The PDK used here is IHP SG13G2 with a modified .lib file: the timing, capacitance and power values were changed, while the .lef, .gds and wire RC files are unchanged. All results below are for the modified .lib, and differ from what the original PDK gives.

### src/rtl/alu_mc.sv
// alu_mc: handshaked ALU with single-cycle arith/logic/shift ops and a shift-add MULU.
// Define ALU_MC_DIV_EN to add the restoring DIVU (opcode 0E); otherwise 0E passes a through.

module alu_mc #(
  parameter int unsigned WIDTH = 16
) (
  input  logic             i_clk,
  input  logic             i_rst_n,
  input  logic             i_valid,
  output logic             o_ready,
  input  logic [5:0]       i_ctrl,
  input  logic [WIDTH-1:0] i_data_a,
  input  logic [WIDTH-1:0] i_data_b,
  input  logic             i_carry,
  output logic             o_valid,
  input  logic             i_ready,
  output logic [WIDTH-1:0] o_data,
  output logic [WIDTH-1:0] o_data_hi,
  output logic [3:0]       o_flag
);

  localparam int unsigned     CNT_W    = (WIDTH > 1) ? $clog2(WIDTH) : 1;
  localparam logic [CNT_W-1:0] CNT_LAST = CNT_W'(WIDTH - 1);

  localparam logic [5:0] OP_ADD  = 6'h0A;
  localparam logic [5:0] OP_SUB  = 6'h09;
  localparam logic [5:0] OP_INC  = 6'h1B;
  localparam logic [5:0] OP_DEC  = 6'h08;
  localparam logic [5:0] OP_AND  = 6'h06;
  localparam logic [5:0] OP_OR   = 6'h12;
  localparam logic [5:0] OP_NOT  = 6'h14;
  localparam logic [5:0] OP_XOR  = 6'h16;
  localparam logic [5:0] OP_SHL  = 6'h20;
  localparam logic [5:0] OP_SHR  = 6'h30;
  localparam logic [5:0] OP_SAL  = 6'h24;
  localparam logic [5:0] OP_SAR  = 6'h34;
  localparam logic [5:0] OP_ROL  = 6'h22;
  localparam logic [5:0] OP_ROR  = 6'h32;
  localparam logic [5:0] OP_ADC  = 6'h0B;
  localparam logic [5:0] OP_SBB  = 6'h0D;
  localparam logic [5:0] OP_MULU = 6'h0C;
`ifdef ALU_MC_DIV_EN
  localparam logic [5:0] OP_DIVU = 6'h0E;
`endif

  typedef enum logic [1:0] {
    ST_IDLE = 2'd0,
    ST_BUSY = 2'd1,
    ST_DONE = 2'd2
  } state_e;

  state_e             state_q, state_d;
  logic [CNT_W-1:0]   cnt_q, cnt_d;
  logic [WIDTH-1:0]   opnd_q, opnd_d;
  logic [WIDTH-1:0]   mc_hi_q, mc_hi_d;
  logic [WIDTH-1:0]   mc_lo_q, mc_lo_d;
  logic [WIDTH-1:0]   data_q, data_d;
  logic [WIDTH-1:0]   data_hi_q, data_hi_d;
  logic [3:0]         flag_q, flag_d;
  logic               valid_q, valid_d;
`ifdef ALU_MC_DIV_EN
  logic               is_div_q, is_div_d;
`endif

  logic               accept;
  logic [WIDTH:0]     ext_a, ext_b, arith;
  logic               a_msb, b_msb;
  logic [WIDTH-1:0]   sc_res;
  logic               sc_c, sc_v;

  assign ext_a = {1'b0, i_data_a};
  assign ext_b = {1'b0, i_data_b};
  assign a_msb = i_data_a[WIDTH-1];
  assign b_msb = i_data_b[WIDTH-1];

  // Single-cycle result and C/V; arithmetic is done at WIDTH+1 bits so bit WIDTH is carry/borrow.
  always_comb begin : sc_alu
    arith  = '0;
    sc_res = i_data_a;
    sc_c   = 1'b0;
    sc_v   = 1'b0;
    case (i_ctrl)
      OP_ADD, OP_ADC: begin
        arith  = ext_a + ext_b + ((i_ctrl == OP_ADC) ? (WIDTH+1)'(i_carry) : (WIDTH+1)'(0));
        sc_res = arith[WIDTH-1:0];
        sc_c   = arith[WIDTH];
        sc_v   = (a_msb == b_msb) && (arith[WIDTH-1] != a_msb);
      end
      OP_SUB, OP_SBB: begin
        arith  = ext_a - ext_b - ((i_ctrl == OP_SBB) ? (WIDTH+1)'(i_carry) : (WIDTH+1)'(0));
        sc_res = arith[WIDTH-1:0];
        sc_c   = arith[WIDTH];
        sc_v   = (a_msb != b_msb) && (arith[WIDTH-1] != a_msb);
      end
      OP_INC: begin
        arith  = ext_a + (WIDTH+1)'(1);
        sc_res = arith[WIDTH-1:0];
        sc_c   = arith[WIDTH];
        sc_v   = !a_msb && arith[WIDTH-1];
      end
      OP_DEC: begin
        arith  = ext_a - (WIDTH+1)'(1);
        sc_res = arith[WIDTH-1:0];
        sc_c   = arith[WIDTH];
        sc_v   = a_msb && !arith[WIDTH-1];
      end
      OP_AND: sc_res = i_data_a & i_data_b;
      OP_OR:  sc_res = i_data_a | i_data_b;
      OP_NOT: sc_res = ~i_data_a;
      OP_XOR: sc_res = i_data_a ^ i_data_b;
      OP_SHL: begin
        sc_res = {i_data_a[WIDTH-2:0], 1'b0};
        sc_c   = a_msb;
      end
      OP_SAL: begin
        sc_res = {i_data_a[WIDTH-2:0], 1'b0};
        sc_c   = a_msb;
        sc_v   = a_msb ^ i_data_a[WIDTH-2];
      end
      OP_SHR: begin
        sc_res = {1'b0, i_data_a[WIDTH-1:1]};
        sc_c   = i_data_a[0];
      end
      OP_SAR: begin
        sc_res = {a_msb, i_data_a[WIDTH-1:1]};
        sc_c   = i_data_a[0];
      end
      OP_ROL: begin
        sc_res = {i_data_a[WIDTH-2:0], a_msb};
        sc_c   = a_msb;
      end
      OP_ROR: begin
        sc_res = {i_data_a[0], i_data_a[WIDTH-1:1]};
        sc_c   = i_data_a[0];
      end
      default: ;
    endcase
  end

  // One shift-add multiply iteration: {hi,lo} holds partial product over the remaining multiplier.
  logic [WIDTH:0]   mul_sum;
  logic [WIDTH-1:0] mul_hi_n, mul_lo_n;

  always_comb begin : mul_step
    mul_sum  = {1'b0, mc_hi_q} + (mc_lo_q[0] ? {1'b0, opnd_q} : (WIDTH+1)'(0));
    mul_hi_n = mul_sum[WIDTH:1];
    mul_lo_n = {mul_sum[0], mc_lo_q[WIDTH-1:1]};
  end

`ifdef ALU_MC_DIV_EN
  // One restoring-division iteration: hi is the partial remainder, lo shifts dividend out / quotient in.
  logic [WIDTH:0]   div_trial;
  logic             div_fit;
  logic [WIDTH-1:0] div_hi_n, div_lo_n;

  always_comb begin : div_step
    div_trial = {mc_hi_q, mc_lo_q[WIDTH-1]};
    div_fit   = div_trial >= {1'b0, opnd_q};
    div_hi_n  = div_fit ? WIDTH'(div_trial - {1'b0, opnd_q}) : div_trial[WIDTH-1:0];
    div_lo_n  = {mc_lo_q[WIDTH-2:0], div_fit};
  end
`endif

  logic             op_mul, op_div, op_mc;
  logic [WIDTH-1:0] step_hi, step_lo;
  logic             mc_c, mc_v;

  always_comb begin : mc_select
    op_mul  = (i_ctrl == OP_MULU);
    op_div  = 1'b0;
    step_hi = mul_hi_n;
    step_lo = mul_lo_n;
    mc_c    = (mul_hi_n != '0);
    mc_v    = (mul_hi_n != '0);
`ifdef ALU_MC_DIV_EN
    op_div  = (i_ctrl == OP_DIVU);
    if (is_div_q) begin
      step_hi = div_hi_n;
      step_lo = div_lo_n;
      mc_c    = 1'b0;
      mc_v    = (opnd_q == '0);
    end
`endif
  end

  assign op_mc   = op_mul | op_div;
  assign o_ready = i_rst_n && ((state_q == ST_IDLE) || ((state_q == ST_DONE) && i_ready));
  assign accept  = i_valid && o_ready;

  // Next-state logic; an accept overrides the DONE->IDLE retire for back-to-back issue.
  always_comb begin : fsm_next
    state_d   = state_q;
    cnt_d     = cnt_q;
    opnd_d    = opnd_q;
    mc_hi_d   = mc_hi_q;
    mc_lo_d   = mc_lo_q;
    data_d    = data_q;
    data_hi_d = data_hi_q;
    flag_d    = flag_q;
    valid_d   = valid_q;
`ifdef ALU_MC_DIV_EN
    is_div_d  = is_div_q;
`endif
    case (state_q)
      ST_BUSY: begin
        mc_hi_d = step_hi;
        mc_lo_d = step_lo;
        cnt_d   = cnt_q + CNT_W'(1);
        if (cnt_q == CNT_LAST) begin
          state_d   = ST_DONE;
          valid_d   = 1'b1;
          cnt_d     = '0;
          data_d    = step_lo;
          data_hi_d = step_hi;
          flag_d    = {mc_c, step_lo[WIDTH-1], mc_v, (step_lo == '0)};
        end
      end
      ST_DONE: begin
        if (i_ready) begin
          state_d = ST_IDLE;
          valid_d = 1'b0;
        end
      end
      default: ;
    endcase
    if (accept) begin
      if (op_mc) begin
        state_d  = ST_BUSY;
        valid_d  = 1'b0;
        cnt_d    = '0;
        mc_hi_d  = '0;
        mc_lo_d  = op_mul ? i_data_b : i_data_a;
        opnd_d   = op_mul ? i_data_a : i_data_b;
`ifdef ALU_MC_DIV_EN
        is_div_d = op_div;
`endif
      end else begin
        state_d   = ST_DONE;
        valid_d   = 1'b1;
        data_d    = sc_res;
        data_hi_d = '0;
        flag_d    = {sc_c, sc_res[WIDTH-1], sc_v, (sc_res == '0)};
      end
    end
  end

  always_ff @(posedge i_clk or negedge i_rst_n) begin : regs
    if (!i_rst_n) begin
      state_q   <= ST_IDLE;
      cnt_q     <= '0;
      opnd_q    <= '0;
      mc_hi_q   <= '0;
      mc_lo_q   <= '0;
      data_q    <= '0;
      data_hi_q <= '0;
      flag_q    <= '0;
      valid_q   <= 1'b0;
`ifdef ALU_MC_DIV_EN
      is_div_q  <= 1'b0;
`endif
    end else begin
      state_q   <= state_d;
      cnt_q     <= cnt_d;
      opnd_q    <= opnd_d;
      mc_hi_q   <= mc_hi_d;
      mc_lo_q   <= mc_lo_d;
      data_q    <= data_d;
      data_hi_q <= data_hi_d;
      flag_q    <= flag_d;
      valid_q   <= valid_d;
`ifdef ALU_MC_DIV_EN
      is_div_q  <= is_div_d;
`endif
    end
  end

  assign o_valid   = valid_q;
  assign o_data    = data_q;
  assign o_data_hi = data_hi_q;
  assign o_flag    = flag_q;

endmodule

### config.mk
export PLATFORM = ihp-sg13g2
export DESIGN_NAME = alu_mc
export DESIGN_NICKNAME = d
export VERILOG_FILES = /design/src/rtl/alu_mc.sv
export SDC_FILE = /design/constraint.sdc
export NUM_CORES = 1
export LEC_CHECK = 0
export ABC_AREA = 1
export BUFFER_PORTS_ARGS = -buffer_cell sg13g2_buf_2
export CORE_MARGIN = 20
export CORE_UTILIZATION = 56
export CTS_CLUSTER_DIAMETER = 40
export DETAILED_ROUTE_END_ITERATION = 7
export LIB_FILES = /design/modified/sg13g2_stdcell_typ_1p20V_25C.lib
export PLACE_DENSITY = 0.84
export RECOVER_POWER = 50
export SYNTH_ARGS = -nofsm -noshare
export SYNTH_HDL_FRONTEND = slang
export SYNTH_SLANG_ARGS = --single-unit
### constraint.sdc
create_clock -name i_clk -period 2.5 [get_ports i_clk]
set_input_delay 0.25 -clock i_clk [delete_from_list [all_inputs] [get_ports i_clk]]
set_output_delay 0.25 -clock i_clk [all_outputs]
set_load 0.01 [all_outputs]
### ihp-sg13g2_excerpts/config.mk
# From ihp-sg13g2/config.mk (excerpt)
# The design's config.mk overrides what is set with ?=.
export DONT_USE_CELLS += \
sg13g2_lgcp_1 \
sg13g2_sighold \
sg13g2_slgcp_1 \
sg13g2_dfrbp_2
export IO_PLACER_V ?= Metal2
export IO_PLACER_H ?= Metal3
export CORE_MARGIN ?= 17.5
export PLACE_DENSITY ?= 0.65
export MIN_ROUTING_LAYER    ?= Metal2
export MAX_ROUTING_LAYER    ?= Metal5
### ihp-sg13g2_excerpts/tech.lef
# From ihp-sg13g2/lef/sg13g2_tech.lef (excerpt)
LAYER Metal2
  TYPE ROUTING ;
  DIRECTION VERTICAL ;
  PITCH 0.48 ;
  WIDTH 0.20 ;
END Metal2
LAYER Metal3
  TYPE ROUTING ;
  DIRECTION HORIZONTAL ;
  PITCH 0.42 ;
  WIDTH 0.20 ;
END Metal3
LAYER Metal4
  TYPE ROUTING ;
  DIRECTION VERTICAL ;
  PITCH 0.48 ;
  WIDTH 0.20 ;
END Metal4
LAYER Metal5
  TYPE ROUTING ;
  DIRECTION HORIZONTAL ;
  PITCH 0.42 ;
  WIDTH 0.20 ;
END Metal5
# From ihp-sg13g2/lef/sg13g2_stdcell.lef (excerpt)
SITE CoreSite
  CLASS CORE ;
  SIZE 0.48 BY 3.78 ;
END CoreSite
### ihp-sg13g2_excerpts/setRC.tcl
# From ihp-sg13g2/setRC.tcl (excerpt)
# kohm/um and pF/um, for estimates until the routed wires are extracted.
set_layer_rc -layer Metal2 -resistance 2.53519E-03 -capacitance 1.69121E-04
set_layer_rc -layer Metal3 -resistance 1.54329E-03 -capacitance 1.82832E-04
set_layer_rc -layer Metal4 -resistance 6.31424E-04 -capacitance 1.66454E-04
set_layer_rc -layer Metal5 -resistance 6.84051E-04 -capacitance 8.57431E-05
set_wire_rc -signal -resistance 2.07259E-03 -capacitance 1.73072E-04
set_wire_rc -clock -resistance 2.48603E-03 -capacitance 1.44812E-04
### ihp-sg13g2_excerpts/modified/cells.lib
/* modified .lib (not the original values) */
/* An excerpt, not the whole library; the values are the modified ones that the flow read. It holds,
   for a selection of cell families, the type with the most total area after synthesis of the first
   run. It also covers part of the worst setup path after synthesis of the first run. Delay tables
   are given for some arcs of that path, cut to the rows and columns near its slews and loads. The
   other tables are samples, cut to their first index points. Everything else is left out. */
/* /design/modified/sg13g2_stdcell_typ_1p20V_25C.lib (modified) */
library (sg13g2_stdcell_typ_1p20V_25C) {
  delay_model : table_lookup;
  capacitive_load_unit (1,pf);
  leakage_power_unit : "1pW";
  time_unit : "1ns";
  voltage_unit : "1V";
  nom_voltage : 1.2;
  power_lut_template (POWER_7x7ds1) {
    variable_1 : input_transition_time;
    variable_2 : total_output_net_capacitance;
  }
  lu_table_template (TIMING_DELAY_7x7ds1) {
    variable_1 : input_net_transition;
    variable_2 : total_output_net_capacitance;
  }
  power_lut_template (passive_POWER_7x1ds1) {
    variable_1 : input_transition_time;
  }
  cell (sg13g2_a21oi_1) {
    area : 9.072;
    cell_leakage_power : 138.517;
    pin (Y) {
      direction : "output";
      function : "!((A1*A2)+B1)";
      timing () {
        related_pin : "A1";
        timing_sense : negative_unate;
        timing_type : combinational;
        cell_rise (TIMING_DELAY_7x7ds1) {
          index_1 ("0.0186, 0.0966");
          index_2 ("0.001, 0.0234");
          values ( \
            "0.0670816, 0.255545", \
            "0.103886, 0.301962" \
          );
        }
      }
    }
    pin (A1) {
      direction : "input";
      capacitance : 0.00286322;
    }
    pin (A2) {
      direction : "input";
      capacitance : 0.00289702;
    }
    pin (B1) {
      direction : "input";
      capacitance : 0.00273438;
    }
  }
  cell (sg13g2_and3_1) {
    area : 12.7008;
    cell_leakage_power : 168.661;
    pin (X) {
      direction : "output";
      function : "(A*B*C)";
      timing () {
        related_pin : "A";
        timing_sense : positive_unate;
        timing_type : combinational;
        cell_rise (TIMING_DELAY_7x7ds1) {
          index_1 ("0.0186, 0.0966");
          index_2 ("0.001, 0.0234");
          values ( \
            "0.100688, 0.185369", \
            "0.136304, 0.221556" \
          );
        }
      }
    }
    pin (A) {
      direction : "input";
      capacitance : 0.00230751;
    }
    pin (B) {
      direction : "input";
      capacitance : 0.00228811;
    }
    pin (C) {
      direction : "input";
      capacitance : 0.00229546;
    }
  }
  cell (sg13g2_buf_1) {
    area : 7.2576;
    cell_leakage_power : 202.983;
    pin (X) {
      direction : "output";
      function : "A";
    }
    pin (A) {
      direction : "input";
      capacitance : 0.00224076;
    }
  }
  cell (sg13g2_buf_16) {
    area : 45.36;
    pin (X) {
      direction : "output";
      function : "A";
      timing () {
        related_pin : "A";
        timing_sense : positive_unate;
        timing_type : combinational;
        cell_fall (TIMING_DELAY_7x7ds1) {
          index_1 ("0.0186, 0.0966, 0.174");
          index_2 ("0.001, 0.3744");
          values ( \
            "0.0631229, 0.12956", \
            "0.100157, 0.167888", \
            "0.124746, 0.194519" \
          );
        }
      }
    }
    pin (A) {
      direction : "input";
      capacitance : 0.0168794;
    }
  }
  cell (sg13g2_dfrbpq_1) {
    area : 48.9888;
    cell_leakage_power : 505.411;
    pin (Q) {
      direction : "output";
      function : "IQ";
      timing () {
        related_pin : "CLK";
        timing_sense : non_unate;
        timing_type : rising_edge;
        cell_rise (TIMING_DELAY_7x7ds1) {
          index_1 ("0.0186, 0.0966, 0.174");
          index_2 ("0.001, 0.0234, 0.039");
          values ( \
            "0.154749, 0.21934, 0.262223", \
            "0.191944, 0.257105, 0.300103", \
            "0.217356, 0.282398, 0.325384" \
          );
        }
      }
    }
    pin (CLK) {
      direction : "input";
      capacitance : 0.00249271;
      internal_power () {
        rise_power (passive_POWER_7x1ds1) {
          index_1 ("0.0186, 0.0966");
          values ( \
            "0.00817463, 0.00788877" \
          );
        }
      }
    }
    pin (D) {
      direction : "input";
      capacitance : 0.00127766;
    }
    pin (RESET_B) {
      direction : "input";
      capacitance : 0.00457799;
    }
    ff (IQ,IQN) {
      clear : "RESET_B'";
      clocked_on : "CLK";
      next_state : "D";
    }
  }
  cell (sg13g2_inv_1) {
    area : 5.4432;
    cell_leakage_power : 112.146;
    pin (Y) {
      direction : "output";
      function : "!(A)";
      internal_power () {
        related_pin : "A";
        rise_power (POWER_7x7ds1) {
          index_1 ("0.0186, 0.0966, 0.174");
          index_2 ("0.001, 0.0234");
          values ( \
            "0.00200425, 0.00257734", \
            "0.00200365, 0.00225832", \
            "0.00224585, 0.0021848" \
          );
        }
      }
    }
    pin (A) {
      direction : "input";
      capacitance : 0.00260938;
    }
  }
  cell (sg13g2_inv_2) {
    area : 7.2576;
    pin (Y) {
      direction : "output";
      function : "!(A)";
      timing () {
        related_pin : "A";
        timing_sense : negative_unate;
        timing_type : combinational;
        cell_fall (TIMING_DELAY_7x7ds1) {
          index_1 ("0.0186, 0.0966, 0.174");
          index_2 ("0.001, 0.0468");
          values ( \
            "0.0223206, 0.0924503", \
            "0.0441413, 0.151251", \
            "0.0554212, 0.195035" \
          );
        }
      }
    }
    pin (A) {
      direction : "input";
      capacitance : 0.00516414;
    }
  }
  cell (sg13g2_nand2_1) {
    area : 7.2576;
    cell_leakage_power : 86.1203;
    pin (Y) {
      direction : "output";
      function : "!(A*B)";
    }
    pin (A) {
      direction : "input";
      capacitance : 0.00242418;
    }
    pin (B) {
      direction : "input";
      capacitance : 0.00250162;
    }
  }
  cell (sg13g2_nand2_2) {
    area : 10.8864;
    pin (Y) {
      direction : "output";
      function : "!(A*B)";
      timing () {
        related_pin : "A";
        timing_sense : negative_unate;
        timing_type : combinational;
        cell_fall (TIMING_DELAY_7x7ds1) {
          index_1 ("0.0186, 0.0966, 0.174");
          index_2 ("0.001, 0.0468");
          values ( \
            "0.0471903, 0.218428", \
            "0.0827291, 0.288805", \
            "0.102781, 0.349933" \
          );
        }
      }
    }
    pin (A) {
      direction : "input";
      capacitance : 0.00469696;
    }
    pin (B) {
      direction : "input";
      capacitance : 0.00479903;
    }
  }
  cell (sg13g2_nor2_1) {
    area : 7.2576;
    cell_leakage_power : 74.6312;
    pin (Y) {
      direction : "output";
      function : "!(A+B)";
      internal_power () {
        related_pin : "B";
        rise_power (POWER_7x7ds1) {
          index_1 ("0.0186, 0.0966, 0.174");
          index_2 ("0.001, 0.0234");
          values ( \
            "0.00167468, 0.00198792", \
            "0.00161214, 0.00179802", \
            "0.00172767, 0.00178143" \
          );
        }
      }
    }
    pin (A) {
      direction : "input";
      capacitance : 0.00297987;
    }
    pin (B) {
      direction : "input";
      capacitance : 0.00286068;
    }
  }
  cell (sg13g2_nor2_2) {
    area : 10.8864;
    pin (Y) {
      direction : "output";
      function : "!(A+B)";
      timing () {
        related_pin : "B";
        timing_sense : negative_unate;
        timing_type : combinational;
        cell_rise (TIMING_DELAY_7x7ds1) {
          index_1 ("0.0186, 0.0966, 0.174");
          index_2 ("0.001, 0.0234, 0.039");
          values ( \
            "0.0291972, 0.0933582, 0.136276", \
            "0.0484898, 0.125247, 0.169129", \
            "0.0584172, 0.151916, 0.199679" \
          );
        }
        cell_fall (TIMING_DELAY_7x7ds1) {
          index_1 ("0.0186, 0.0966");
          index_2 ("0.001, 0.0234");
          values ( \
            "0.0185717, 0.0447538", \
            "0.0363153, 0.0818268" \
          );
        }
      }
    }
    pin (A) {
      direction : "input";
      capacitance : 0.00568725;
    }
    pin (B) {
      direction : "input";
      capacitance : 0.00549223;
    }
  }
  cell (sg13g2_nor3_2) {
    area : 16.3296;
    pin (Y) {
      direction : "output";
      function : "!(A+B+C)";
      timing () {
        related_pin : "B";
        timing_sense : negative_unate;
        timing_type : combinational;
        cell_rise (TIMING_DELAY_7x7ds1) {
          index_1 ("0.0186, 0.0966");
          index_2 ("0.001, 0.0468");
          values ( \
            "0.0608156, 0.253231", \
            "0.083889, 0.280579" \
          );
        }
      }
      timing () {
        related_pin : "C";
        timing_sense : negative_unate;
        timing_type : combinational;
        cell_fall (TIMING_DELAY_7x7ds1) {
          index_1 ("0.0186, 0.0966, 0.174");
          index_2 ("0.001, 0.0468, 0.078");
          values ( \
            "0.0206009, 0.0705365, 0.103035", \
            "0.0407871, 0.114173, 0.149348", \
            "0.0511272, 0.146825, 0.188109" \
          );
        }
      }
    }
    pin (A) {
      direction : "input";
      capacitance : 0.0056445;
    }
    pin (B) {
      direction : "input";
      capacitance : 0.00563676;
    }
    pin (C) {
      direction : "input";
      capacitance : 0.00546041;
    }
  }
  cell (sg13g2_o21ai_1) {
    area : 9.072;
    cell_leakage_power : 119.042;
    pin (Y) {
      direction : "output";
      function : "!((A1+A2)*B1)";
      timing () {
        related_pin : "A1";
        timing_sense : negative_unate;
        timing_type : combinational;
        cell_rise (TIMING_DELAY_7x7ds1) {
          index_1 ("0.0186, 0.0966");
          index_2 ("0.001, 0.0234");
          values ( \
            "0.090236, 0.301896", \
            "0.12872, 0.345643" \
          );
        }
      }
    }
    pin (A1) {
      direction : "input";
      capacitance : 0.00252866;
    }
    pin (A2) {
      direction : "input";
      capacitance : 0.00250545;
    }
    pin (B1) {
      direction : "input";
      capacitance : 0.00240722;
    }
  }
  cell (sg13g2_or2_1) {
    area : 9.072;
    cell_leakage_power : 155.108;
    pin (X) {
      direction : "output";
      function : "(A+B)";
      timing () {
        related_pin : "A";
        timing_sense : positive_unate;
        timing_type : combinational;
        cell_rise (TIMING_DELAY_7x7ds1) {
          index_1 ("0.0186, 0.0966, 0.174");
          index_2 ("0.001, 0.0234");
          values ( \
            "0.0501664, 0.108883", \
            "0.0832421, 0.142425", \
            "0.104572, 0.164529" \
          );
        }
      }
    }
    pin (A) {
      direction : "input";
      capacitance : 0.00185156;
    }
    pin (B) {
      direction : "input";
      capacitance : 0.00172284;
    }
  }
  cell (sg13g2_xnor2_1) {
    area : 14.5152;
    cell_leakage_power : 350.581;
    pin (Y) {
      direction : "output";
      function : "!(A^B)";
      timing () {
        related_pin : "A";
        timing_sense : non_unate;
        timing_type : combinational;
        cell_rise (TIMING_DELAY_7x7ds1) {
          index_1 ("0.0186, 0.0966");
          index_2 ("0.001, 0.0234");
          values ( \
            "0.0592917, 0.203192", \
            "0.0893122, 0.238255" \
          );
        }
      }
    }
    pin (A) {
      direction : "input";
      capacitance : 0.00455365;
    }
    pin (B) {
      direction : "input";
      capacitance : 0.00412153;
    }
  }
}
The following results are with the modified .lib, not the original.
# --- Word level (Yosys, flattened, before mapping) ---
# Index checks and enable logic that the tools add are counted.
# Widths: inputs -> output; s select.
op_classes:
  n_eq_ne: 26
  muxes: 38
  bitwise_logic: 5
  n_reduce_logical: 22
  n_addsub: 8
ops:
  columns: ["op", "n"]
  rows:
  - ["$mux 16", 15]
  - ["$pmux 16 s13", 1]
  - ["$eq 6x4->1 const B", 6]
  - ["$eq 6x6->1 const B", 6]
  - ["$add 16x16->17", 2]
  - ["$logic_not 16->1", 2]
  - ["$mux 4", 8]
  - ["$eq 6x5->1 const B", 4]
  - ["$add 16x1->17 const B", 1]
  - ["$add 17x1->17", 1]
  - ["$sub 16x1->17 const B", 1]
  - ["$sub 16x16->17", 1]
  - ["$sub 17x1->17", 1]
  - ["$and 16x16->16", 1]
  - ["$not 16->16", 1]
  - ["$or 16x16->16", 1]
  - ["$reduce_bool 16->1", 1]
  - ["$xor 16x16->16", 1]
  - ["$mux 2", 4]
  - ["$logic_and 1x1->1", 7]
  - ["$eq 6x3->1 const B", 1]
  - ["$mux 1", 6]
  - ["$ne 3x3->1 const B", 2]
  - ["$pmux 1 s6", 1]
  - ["other kinds (18)", 24]
totals:
  ff_bits: 91
  word_cells: 108
  input_bits: 43
  output_inout_bits: 38

# --- Depth between registers and ports, before layout ---
# Gate-level depths: netlist of the first run.
depth:
  ltp_word: 8
  mapped_depth: 32
  ltp_nobuf: 32

# --- Worst setup path after synthesis of the first run ---
# OpenSTA, ideal clock, no wires.
synth_timing:
  path_type: "in2reg"
  startpoint: "in i_data_a[0]"
  endpoint: "reg data_q[15], in the netlist o_data[15]"
  path_stages: 31
  path_buffers: 1
  t_required_ps: 2385
  arrival_ps: 2230
  setup_slack_ps: 155
  setup_time_ps: 115
  path_cell_list: "buf_16 > nor2_2 > inv_2 > nor2_2 > nand2_2 > nor2_2 > inv_2 > nor2_2 > inv_2 > nor2_2 > nand2_2 > nor2_2 > inv_4 > nor2_2 > nand2_2 > nor2_2 > inv_2 > nor2_2 > inv_2 > nor2_2 > inv_2 > nor2_2 > nor3_2 > inv_2 > nand4_1 > nor3_2 > inv_2 > nor3_2 > nor2_2 > nor2_2 > inv_2"
synth_via:
  elab_chain_cells: 5
  elab_cells_between_ends: 9
  classes_between: "add/sub: 6; mux: 3"
synth_lines:
  columns: ["element", "line_no", "text"]
  rows:
  - ["start: declaration", "12", "input logic [WIDTH-1:0] i_data_a,"]
  - ["$add 16x16->17 / $sub 16x16->17 (equally long branches)", "84, 90", null]
  - ["$add 17x1->17 / $sub 17x1->17 (equally long branches)", "84, 90", null]
  - ["$pmux 16 s13 (*)", "82", "case (i_ctrl)"]
  - ["$mux 16 (*)", "227", "if (op_mc) begin"]
  - ["$mux 16 (*)", "226", "if (accept) begin"]
  - ["net data_d[15]", "57", "logic [WIDTH-1:0] data_q, data_d;"]
  - ["end signal: assignment", "267", "data_q <= data_d;"]
  - ["end: declaration", "57", null]
# Mark *: on every way through the listed nets, which the timed path passes. The rest lies on a longest branch.
# A chain may end at the register's enable or synchronous reset.

# --- Final worst setup path of the first run ---
layout_timing:
  startpoint: "reg mc_lo_q[0]"
  endpoint: "reg flag_q[3], in the netlist o_flag[3]"
layout_via:
  elab_chain_cells: 7
layout_lines:
  columns: ["element", "line_no", "text"]
  rows:
  - ["start: declaration", "56", "logic [WIDTH-1:0] mc_lo_q, mc_lo_d;"]
  - ["start signal: assignment", "266", "mc_lo_q <= mc_lo_d;"]
  - ["$mux 16 (*)", "145", "mul_sum = {1'b0, mc_hi_q} + (mc_lo_q[0] ? {1'b0, opnd_q} : (WIDTH+1)'(0));"]
  - ["$add 16x16->17 (*)", "145", null]
  - ["$reduce_bool 16->1 (*)", "173", "mc_c = (mul_hi_n != '0);"]
  - ["$mux 4 (*)", "209", "if (cnt_q == CNT_LAST) begin"]
  - ["$mux 4 (*)", "204", "case (state_q)"]
  - ["$mux 4", "227", null]
  - ["$mux 4 (*)", "226", null]
  - ["net flag_d[3]", "59", "logic [3:0] flag_q, flag_d;"]
  - ["end signal: assignment", "269", "flag_q <= flag_d;"]
  - ["end: declaration", "59", null]
# Marked as above.

# --- The excerpt's cells in the synthesized netlist of the first run ---
synth_cell_usage:
  columns: ["cell_type", "n", "area_um2"]
  rows:
  - ["dfrbpq_1", 90, 4409.0]
  - ["nor2_1", 308, 2235.3]
  - ["inv_1", 199, 1083.2]
  - ["a21oi_1", 77, 698.5]
  - ["xnor2_1", 32, 464.5]
  - ["nor3_2", 21, 342.9]
  - ["nor2_2", 28, 304.8]
  - ["o21ai_1", 30, 272.2]
  - ["buf_1", 25, 181.4]
  - ["nand2_1", 23, 166.9]
  - ["inv_2", 22, 159.7]
  - ["nand2_2", 12, 130.6]
  - ["and3_1", 4, 50.8]
  - ["buf_16", 1, 45.4]
  - ["or2_1", 2, 18.1]
  - ["other types (20)", 361, 3883.4]
  - ["total", 1235, 14446.8]

# --- Cell delays on the worst setup path before layout of the first run ---
# OpenSTA, ideal clock, no wires.
synth_launch:
  path_type: "in2reg"
  input_arrival_ns: 0.2500
synth_path_arcs:
  columns: ["cell_type", "pins", "edges", "input_slew_ns", "fanout", "load_pF", "cell_delay_ns", "t_out_ns"]
  rows:
  - ["buf_16", "A->X", "fall->fall", 0.0000, 9, 0.0366, 0.0606, 0.3106]
  - ["nor2_2", "B->Y", "fall->rise", 0.0222, 3, 0.0124, 0.0629, 0.3735]
  - ["inv_2", "A->Y", "rise->fall", 0.0646, 2, 0.0082, 0.0497, 0.4232]
  - ["nor2_2", "B->Y", "fall->rise", 0.0343, 3, 0.0105, 0.0615, 0.4847]
  - ["nand2_2", "A->Y", "rise->fall", 0.0596, 2, 0.0082, 0.0958, 0.5805]
  - ["nor2_2", "B->Y", "fall->rise", 0.0747, 2, 0.0082, 0.0666, 0.6471]
  - ["inv_2", "A->Y", "rise->fall", 0.0573, 2, 0.0082, 0.0471, 0.6942]
  - ["nor2_2", "B->Y", "fall->rise", 0.0327, 2, 0.0082, 0.0540, 0.7482]
  - ["inv_2", "A->Y", "rise->fall", 0.0511, 2, 0.0082, 0.0449, 0.7931]
  - ["nor2_2", "B->Y", "fall->rise", 0.0314, 3, 0.0095, 0.0574, 0.8505]
  - ["nand2_2", "A->Y", "rise->fall", 0.0552, 3, 0.0111, 0.1052, 0.9557]
  - ["nor2_2", "B->Y", "fall->rise", 0.0878, 2, 0.0133, 0.0878, 1.0435]
  - ["[7 not listed]", null, null, null, null, null, null, null]
  - ["nor2_2", "B->Y", "fall->rise", 0.0315, 2, 0.0082, 0.0536, 1.5136]
  - ["inv_2", "A->Y", "rise->fall", 0.0504, 2, 0.0082, 0.0447, 1.5583]
  - ["nor2_2", "B->Y", "fall->rise", 0.0312, 2, 0.0109, 0.0615, 1.6198]
  - ["nor3_2", "C->Y", "rise->fall", 0.0604, 1, 0.0051, 0.0370, 1.6568]
  - ["inv_2", "A->Y", "fall->rise", 0.0278, 1, 0.0026, 0.0286, 1.6854]
  - ["nand4_1", "B->Y", "rise->fall", 0.0193, 1, 0.0053, 0.1794, 1.8649]
  - ["nor3_2", "C->Y", "fall->rise", 0.1780, 1, 0.0053, 0.0994, 1.9643]
  - ["inv_2", "A->Y", "rise->fall", 0.0878, 1, 0.0056, 0.0521, 2.0164]
  - ["nor3_2", "B->Y", "fall->rise", 0.0346, 1, 0.0056, 0.0851, 2.1015]
  - ["nor2_2", "B->Y", "rise->fall", 0.0698, 3, 0.0137, 0.0522, 2.1538]
  - ["nor2_2", "B->Y", "fall->rise", 0.0358, 1, 0.0053, 0.0462, 2.1999]
  - ["inv_2", "A->Y", "rise->fall", 0.0432, 1, 0.0013, 0.0297, 2.2296]
synth_capture:
  arrival_ns: 2.2296
  t_required_ns: 2.3846
  setup_slack_ns: 0.1550

The following results are with the modified .lib, not the original.
==> results of run 1 <==
worst reg2reg max path, stage by stage, from the launching register on:
cell      delay (ns)
dfrbpq_2        0.20
buf_4           0.11
a21oi_2         0.09
nor2_1          0.10
nor2b_2         0.13
nor2_2          0.04
nor2b_1         0.07
nor2_2          0.04
nor2b_1         0.07
nor2_2          0.05
nor2b_2         0.08
nor3_2          0.06
nor3_2          0.13
nor2_2          0.06
xnor2_1         0.14
nor3_1          0.12
inv_1           0.08
nor3_2          0.08
nand2_2         0.12
nor2_2          0.07
nand2_2         0.08
nor2_1          0.07
inv_1           0.05
nor3_2          0.11
nor2_2          0.07
nor2_2          0.06
nor2b_1         0.09
inv_1           0.05
cell families (layout without fill, tap and decap cells):
group           count (synthesis)  count (layout)  share of synthesized area, %
simple gates                  632             632                          38.1
xor+xnor                       39              39                          3.92
flops                          90              90                          30.5
compound gates                195             195                          14.3
buf+inv                       279             620                          13.2
metrics by stage:
stage	std cells	instance area (um^2)	power [mW]	setup TNS [ns]
floorplan	1235	14400	2.81	0
detailed placement	1508	16400	3.34	-1.44
global placement	1508	16400	3.27	-0.565
global route	1576	18000	5.33	-0.925
finish	1576	18000	5.08	-0.0240
CTS	1539	17300	4.93	0
area by class of cell:
class | count | area share (%)
clock buffer | 17 | 4.16
multi-input combinational | 866 | 47.5
clock inverter | 6 | 0.181
sequential | 90 | 24.5
timing repair buffer | 369 | 16.2
inverter | 228 | 7.50
cells in the final DEF, fill, tap and decap left out, types with 8 or more instances in the layout:
cell type and n:
nor2b_2 21, a21o_1 30, a21oi_1 73, nor4_1 15, buf_2 45, nor4_2 8, nor2_1 286, nand3_1 10
inv_2 32, xnor2_1 32, o21ai_1 30, buf_1 315, nor2_2 50, dfrbpq_1 89, nor3_1 93, buf_16 18
nor3_2 48, nand2_2 16, inv_1 194, nand2_1 19, a22oi_1 33, a221oi_1 25, nor2b_1 52
layer usage:
metal	wire length [um]	global-route usage, %	vias up
Metal4	2710	0.678	6
Metal3	15000	17.4	428
Metal2	18600	30.6	4206
Metal1	-	-	4730
Metal5	56	0	-
sequential cells by signal, summed over array words and instances, names as in the netlist:
name and cells:
cnt_q 4, mc_hi_q 16, mc_lo_q 16, opnd_q 16
state_q 2, o_data 16, o_data_hi 16, o_flag 4
worst paths after layout:
| path | start | end | slack, ns |
|---|---|---|---|
| worst max register to register | mc_lo_q[0] | o_flag[3] | -0.02 |
| worst min-delay path | i_data_a[4] | opnd_q[4] | 0.19 |
| min in group asynchronous | i_rst_n | mc_hi_q[3] | 0.32 |
| worst min register to register | cnt_q[2] | cnt_q[2] | 0.31 |
| worst max-delay path | mc_lo_q[0] | o_flag[3] | -0.02 |
| max in group asynchronous | i_rst_n | o_data[15] | 1.19 |
what timing repair did:
action | 4_1_cts | 5_1_grt
endpoints found under the setup margin | 3 | 14
pin swaps | 7 | 58
setup buffers | 8 | 37
resized for setup | 10 | 90
endpoints found under the hold margin | 0 | 0
power by group:
group / switching, mW / internal, mW
Sequential: 0.141 / 1.73
Clock: 0.416 / 1.06
Combinational: 1.03 / 0.698
Total: 1.59 / 3.49
==> run_results.csv, run 1 <==
group,metric,value,unit
outcome,status,"complete, but fails checks",
outcome,violations,"fanout limit, setup timing",
setup_path,end_kind,"flop",
detailed_routing,drt_wl_total,36300,um
floorplanning,tap-cell-count,0,
min_path,holdPathStages,3,
clock_tree,cts.clk_slew.worst_paths,0.03,ns
sta,layout_setup_ws,-0.0232,ns
yosys,syn_area,14400,um^2
setup_path,critPathMaxStageDelay,0.20,ns
global_routing,antenna_found_initial,0,
yosys,yosys_register_bits,90,
setup_path,crit_top_cell,"nor2_2",
yosys,synth_seq_area_share,30.5,%
cells_and_area,nets,1615,
floorplanning,die-width,201,um
sta,clock.fmax,396,MHz
yosys,synth_top_area_share,30.5,%
yosys,ys_top_cells_by_area,"dfrbpq_1, nor2_1, nor3_1",
clock_tree,cts.hold.buffers_added,0,
sta,rsz0062_at_grt,"yes",
clock_tree,numCtsBuffers,17,
global_routing,grt_pass1_vias,8813,
yosys,ys.flop_type,"dfrbpq_1",
floorplanning,core_area,24800,um^2
clock_tree,cts_max_path_buffers,2,
sta,period_share,101,%
global_routing,grt_usage,11.8,%
sta,fin_hold_ws,0.186,ns
setup_path,rr_worst_depth,27,
sta,max_slew_margin,88.2,%
place,portBuffers,80,
detailed_routing,drtPass1Iterations,5,
sta,worstMarginPinSlew,0.296,ns
setup_path,critPathTopFamily,"simple AND/OR/NAND/NOR gates",
floorplanning,num_rows,41,
sta,hold_violations,0,
detailed_routing,drt_iter0_markers,683,
clock_tree,clk_latency,0.29,ns
setup_path,timing.critical_path.depth,27,
cells_and_area,antenna_cells,0,
yosys,synth_top_area_cell,"dfrbpq_1",
cells_and_area,post-route-util,72.5,%
yosys,yosysMostFrequentCell,"nor2_1",
detailed_routing,post_drt_via_cell_ratio,5.95,
clock_tree,tritoncts,"built",
detailed_routing,drc,0,
sta,slew_violations,0,
sta,period_minus_slack,2.52,ns
run,cap_violations,0,
place,dp_hpwl,28800,um
setup_path,startpoint_type,"flop",
floorplanning,initial_core_util,58.1,%
min_path,hold_path_class,"primary input to flop",
cells_and_area,fillCellCount,1230,
cells_and_area,multi_input_area,8550,um^2
floorplanning,io_pins,81,
yosys,synthCells,1235,
setup_path,path_class,"flop to flop",
global_routing,grt_max_degree,17,
yosys,synth_commonest_cells,"nor2_1, inv_1, nor3_1",
floorplanning,die_area,40300,um^2
floorplanning,die_height,201,um
yosys,synth_warnings,1,
setup_path,required,2.68,ns
global_routing,grt_pass1_wl,55600,um
cells_and_area,drive_above_1_share,16.5,%
sta,setup_viol,2,
detailed_routing,wl_per_cell,23.0,um
clock_tree,root_buffer,"buf_8",
setup_path,critPathMaxFanout,5,
setup_path,worst-path-buf-inv,4,
sta,drv_fanout,1,
yosys,avgSynthCellArea,11.7,um^2
yosys,synth_cell_types,35,
pwr,vdd_drop_max,5.25,mV
setup_path,arrival,2.70,ns
detailed_routing,final_antenna_net_count,0,
detailed_routing,via_count,9370,
global_routing,grt.overflow.total,0,
yosys,synth_nets,1278,
cells_and_area,final-seq-area,4410,um^2
sta,skew,0.00354,ns
pwr,p_leak,671,nW
cells_and_area,syn2layout_area_growth,24.6,%
place,place_congestion,0.508,
setup_path,cp_slowest_cell,"dfrbpq_2",
clock_tree,cts_num_sinks,90,
place,place_ws,-0.219,ns
clock_tree,htree_levels,4,
pwr,power.density,282,nW/um^2
No activity file was read; power rests on OpenSTA's default activity.
==> run 2, diff against run 1 <==
CORE_UTILIZATION = 55   (was 56)
CTS_CLUSTER_SIZE = 6   (was default)
PLACE_DENSITY = 0.83   (was 0.84)
SKIP_CTS_REPAIR_TIMING = 1   (was default)
The following results are with the modified .lib, not the original.
==> run 2 against run 1 <==
  * The flow still finishes with violations (fanout limit, setup timing)
  * Critical endpoint is now o_flag[1]
  * Die area grew 1.5%
  * Worst setup slack lost 0.10 ns
  * Register-to-register slack lost 0.10 ns
  * Core utilization shrank 1.9 points
  * Sequential share of layout area shrank 0.14 points
  * Sequential power is essentially flat
  * Routed wire length grew 1.9%
  * Clock-buffer cell count is the same
  * First-iteration DRC count grew 5.6%
==> run_results.csv, run 2 (same netlist as run 1, synthesis figures left out) <==
group,metric,value,unit
setup_path,path_class,"flop to flop",
clock_tree,tritoncts,"built",
sta,slew_violations,0,
detailed_routing,drc,0,
place,place_congestion,0.522,
clock_tree,htree_levels,4,
cells_and_area,final_cell_mix,"buf_1, nor2_1, inv_1",
detailed_routing,via_count,9532,
floorplanning,initial_core_util,56.3,%
floorplanning,die-width,202,um
clock_tree,clk_latency,0.29,ns
setup_path,required,2.68,ns
clock_tree,cts_num_sinks,90,
pwr,vdd_drop_max,5.71,mV
cells_and_area,antenna_cells,0,
setup_path,arrival,2.81,ns
clock_tree,cts_max_path_buffers,2,
floorplanning,tap-cell-count,0,
outcome,violations,"fanout limit, setup timing",
setup_path,crit_top_cell,"nor2_2",
place,dp.cells,1531,
sta,hold_violations,0,
cells_and_area,fillCellCount,1283,
detailed_routing,drtPass1Iterations,5,
detailed_routing,drt_wl_total,37000,um
cells_and_area,final-seq-area,4410,um^2
setup_path,r2r-start,"mc_lo_q[0]",
place,placed_area,16600,um^2
place,portBuffers,80,
sta,period_share,105,%
cells_and_area,final_common_cell,"buf_1",
clock_tree,cts.clk_slew.worst_paths,0.03,ns
sta,max_slew_margin,88.5,%
sta,rsz0062_at_grt,"yes",
min_path,hold_path_class,"primary input to flop",
setup_path,rr_worst_depth,29,
global_routing,grt_pass1_wl,55500,um
floorplanning,io_pins,81,
cells_and_area,multi_input_area,8570,um^2
detailed_routing,wl_per_cell,23.3,um
sta,clock.fmax,381,MHz
global_routing,grt_usage,11.3,%
detailed_routing,drt_iter0_markers,721,
pwr,p_leak,730,nW
floorplanning,die_area,40800,um^2
cells_and_area,syn2layout_area_growth,25.4,%
setup_path,cp_slowest_cell,"dfrbpq_2",
setup_path,end_kind,"flop",
global_routing,grt.overflow.total,0,
sta,drv_fanout,1,
cells_and_area,finalNonFillerCells,1590,
detailed_routing,post_drt_via_cell_ratio,5.99,
setup_path,critPathMaxStageDelay,0.19,ns
sta,setup_tns,-0.236,ns
outcome,status,"complete, but fails checks",
sta,skew,0.00631,ns
sta,layout_setup_ws,-0.125,ns
setup_path,worstSetupStartpoint,"mc_lo_q[0]",
run,cap_violations,0,
sta,worstMarginPinSlew,0.288,ns
setup_path,crit_end,"o_flag[1]",
setup_path,startpoint_type,"flop",
floorplanning,die_height,202,um
detailed_routing,final_antenna_net_count,0,
floorplanning,core_area,25700,um^2
place,place_ws,-0.296,ns
floorplanning,num_rows,42,
global_routing,grt_pass1_vias,8839,
global_routing,grt_max_degree,17,
clock_tree,root_buffer,"buf_8",
pwr,power.density,279,nW/um^2
setup_path,reg2reg_slack,-0.12,ns
cells_and_area,drive_above_1_share,17.5,%
place,dp_hpwl,29200,um
sta,period_minus_slack,2.62,ns
cells_and_area,nets,1629,
sta,setup_viol,2,
global_routing,antenna_found_initial,0,
cells_and_area,finalInstanceArea,18100,um^2
setup_path,reg2reg_to,"o_flag[1]",
setup_path,critPathMaxFanout,5,
clock_tree,numCtsBuffers,17,
[run 2: worst min path at each step]
stage / from / to / slack [ns] / cells past startpoint
2_1_floorplan: cnt_q[2] / cnt_q[2] / 0.28 / 2
3_3_place_gp: cnt_q[0] / cnt_q[0] / 0.29 / 2
3_5_place_dp: cnt_q[2] / cnt_q[2] / 0.29 / 2
4_1_cts: i_data_a[3] / opnd_q[3] / 0.19 / 3
5_1_grt: i_data_a[3] / opnd_q[3] / 0.20 / 3
6_report: i_data_a[3] / opnd_q[3] / 0.20 / 3
[run 2: metal layers]
| metal | vias up | routed length (um) | global-route usage (%) |
|---|---|---|---|
| Metal5 | - | 13 | 0 |
| Metal4 | 4 | 2910 | 0.344 |
| Metal3 | 495 | 15200 | 17.2 |
| Metal2 | 4286 | 18900 | 29.1 |
| Metal1 | 4747 | - | - |
[run 2: power by group]
| part | internal [mW] | total, mW | switching (mW) |
|---|---|---|---|
| logic | 0.694 | 1.71 | 1.01 |
| registers | 1.73 | 1.87 | 0.144 |
| clock network | 1.06 | 1.47 | 0.408 |
[run 2: worst max-delay path: cells and delay by family (launching register included)]
| kind | cells | cell delay (ns) |
|---|---|---|
| flip-flops | 1 | 0.19 |
| XOR/XNOR | 1 | 0.16 |
| buffers and inverters | 4 | 0.20 |
| AND/OR/NAND/NOR | 24 | 1.97 |
[run 2: per-stage QoR]
step           hold slack, ns  power, mW  utilization, %
6_report                0.195       5.05            70.5
5_1_grt                 0.197       5.31            70.5
4_1_cts                 0.186       4.83            67.5
3_5_place_dp            0.293       3.34            64.5
3_3_place_gp            0.289       3.28            64.5
2_1_floorplan           0.279       2.81               -
[run 2: final cells by class]
cell class              count  area share, %
multi-input cells         866           47.3
flip-flops and latches     90           24.4
repair buffers            383           16.5
inverters                 228           7.51
clock buffers              17           4.14
clock inverters             6          0.180
==> run 3, diff against run 2 <==
ABC_AREA = default   (was 1)
PLACE_DENSITY = 0.82   (was 0.83)
The following results are with the modified .lib, not the original.
==> run 3 against run 2 <==
  * The flow still finishes with violations (fanout limit, setup timing)
  * Clock skew is 0.0088 ns higher
  * Design area is 25% higher
  * Combinational power is 22% higher
  * Largest cell class unchanged
==> run_results.csv, run 3 <==
group,metric,value,unit
sta,hold_violations,0,
clock_tree,numCtsBuffers,17,
yosys,synth_top_area_share,25.1,%
cells_and_area,finalNonFillerCells,2005,
cells_and_area,final_cell_mix,"buf_1, o21ai_1, nand2_1",
detailed_routing,via_count,13500,
floorplanning,die-width,219,um
global_routing,grt_pass1_vias,12100,
floorplanning,num_rows,46,
yosys,synth_nets,1544,
detailed_routing,drtPass1Iterations,5,
outcome,status,"complete, but fails checks",
setup_path,critPathMaxFanout,7,
place,dp_hpwl,41200,um
sta,slew_violations,0,
global_routing,grtUsagemetal3,19.3,%
global_routing,antenna_found_initial,0,
setup_path,arrival,3.14,ns
yosys,synth_top_area_cell,"dfrbpq_1",
clock_tree,root_buffer,"buf_8",
sta,layout_setup_ws,-0.508,ns
yosys,synth_commonest_cells,"o21ai_1, nand2_1, buf_1",
global_routing,top_usage_layer,"Metal2",
cells_and_area,syn2layout_area_growth,28.4,%
yosys,yosys_register_bits,90,
clock_tree,tritoncts,"built",
sta,max_slew_margin,79.2,%
sta,setup_viol,7,
sta,worstMarginPinSlew,0.521,ns
run,cap_violations,0,
setup_path,required,2.63,ns
setup_path,startpoint_type,"primary input",
detailed_routing,drt_iter0_markers,1361,
setup_path,critPathMaxStageDelay,0.33,ns
sta,skew,0.0151,ns
setup_path,worst-path-buf-inv,4,
clock_tree,cts.clk_slew.worst_paths,0.03,ns
cells_and_area,final_common_cell,"buf_1",
pwr,power.density,252,nW/um^2
detailed_routing,wl_per_cell,25.6,um
detailed_routing,final_antenna_net_count,0,
floorplanning,initial_core_util,56.6,%
floorplanning,die_area,47900,um^2
setup_path,critPathTopFamily,"simple AND/OR/NAND/NOR gates",
global_routing,grt.overflow.total,0,
yosys,ys_top_cells_by_area,"dfrbpq_1, o21ai_1, nand2_1",
yosys,ys.flop_type,"dfrbpq_1",
floorplanning,tap-cell-count,0,
pwr,p_leak,866,nW
sta,setup_tns,-1.54,ns
pwr,power,5.70,mW
sta,period_minus_slack,3.01,ns
cells_and_area,drive_above_1_share,9.33,%
global_routing,grt_usage,13.8,%
yosys,syn_area,17600,um^2
sta,clock.fmax,332,MHz
setup_path,end_kind,"flop",
global_routing,grt_max_degree,17,
setup_path,cp_slowest_cell,"nand4_1",
detailed_routing,post_drt_via_cell_ratio,6.73,
outcome,violations,"fanout limit, setup timing",
yosys,synth_seq_area_share,25.1,%
setup_path,path_cells,"buf_2, buf_2, buf_4, nor2b_2, a22oi_1, a21o_2, and2_2, o21ai_1, nand4_1, a221oi_1, nand4_1, buf_2, nor4_2, nand4_1, a221oi_1",
detailed_routing,drt_wl_total,51300,um
detailed_routing,drc,0,
floorplanning,core_area,31000,um^2
cells_and_area,finalInstanceArea,22600,um^2
global_routing,grt_use_metal4,1.72,%
place,portBuffers,80,
min_path,hold_path_class,"primary input to flop",
clock_tree,cts_max_path_buffers,2,
place,place_ws,-0.736,ns
place,dp.cells,1943,
global_routing,use_metal2,36.1,%
pwr,vdd_drop_max,7.83,mV
sta,period_share,120,%
floorplanning,die_height,219,um
yosys,yosysMostFrequentCell,"o21ai_1",
clock_tree,cts_num_sinks,90,
clock_tree,clk_latency,0.30,ns
cells_and_area,nets,2044,
yosys,synthCells,1501,
yosys,synth_warnings,1,
cells_and_area,antenna_cells,0,
yosys,avgSynthCellArea,11.7,um^2
sta,rsz0062_at_grt,"yes",
place,placed_area,21100,um^2
place,place_congestion,0.535,
setup_path,path_class,"primary input to flop",
clock_tree,htree_levels,4,
global_routing,grt_pass1_wl,78900,um
yosys,synth_cell_types,31,
floorplanning,io_pins,81,
sta,drv_fanout,1,
## run 3: kinds of logic (layout without fill, tap and decap cells)
family,count (synthesis),after routing,share of synthesized area (%)
multiplexers,15,15,1.55
buffers and inverters,233,737,9.29
AO/OA/AOI/OAI,414,414,24.2
XOR/XNOR,68,68,5.62
AND/OR/NAND/NOR,681,681,34.2
flip-flops,90,90,25.1
## run 3: per-layer routing
layer | share of wire (%) | routed length, um
Metal5 | 0.50 | 257
Metal4 | 13 | 6460
Metal3 | 40 | 20400
Metal2 | 47 | 24200
## run 3: metrics by stage
stage          utilization [%]  hold WS [ns]
2_1_floorplan                -         0.295
3_3_place_gp              68.0         0.305
3_5_place_dp              68.0         0.321
4_1_cts                   70.5         0.244
5_1_grt                   72.7         0.240
6_report                  72.7         0.257
## run 3: path summary, 6_finish.rpt
check                         startpoint             to  slack [ns]  cells past startpoint
setup / recovery               i_ctrl[1]      o_flag[0]       -0.51                     15
hold reg to reg            o_data_hi[14]  o_data_hi[14]        0.32                      2
hold / removal              i_data_b[12]    mc_lo_q[12]        0.26                      3
setup reg to reg              mc_hi_q[6]      o_flag[3]       -0.30                     13
max in group asynchronous        i_rst_n     mc_lo_q[9]        1.33                      5
min in group asynchronous        i_rst_n   o_data_hi[3]        0.38                      2
## run 3: worst min-delay path, delay by kind of cell
kind                   cells  cell delay [ns]
buffers and inverters      1             0.07
AO/OA/AOI/OAI              1             0.10
AND/OR/NAND/NOR            1             0.07
## run 3: layout make-up
type,instances,area [um^2]
Clock inverter,6,32.7
Timing Repair Buffer,655,5310
Clock buffer,17,749
Inverter,59,332
Multi-Input combinational cell,1178,11700
Fill cell,1523,8470
Sequential cell,90,4410
## run 3: where the power goes
group	switching, mW	internal [mW]
logic	1.18	0.901
clock network	0.431	1.06
registers	0.249	1.87
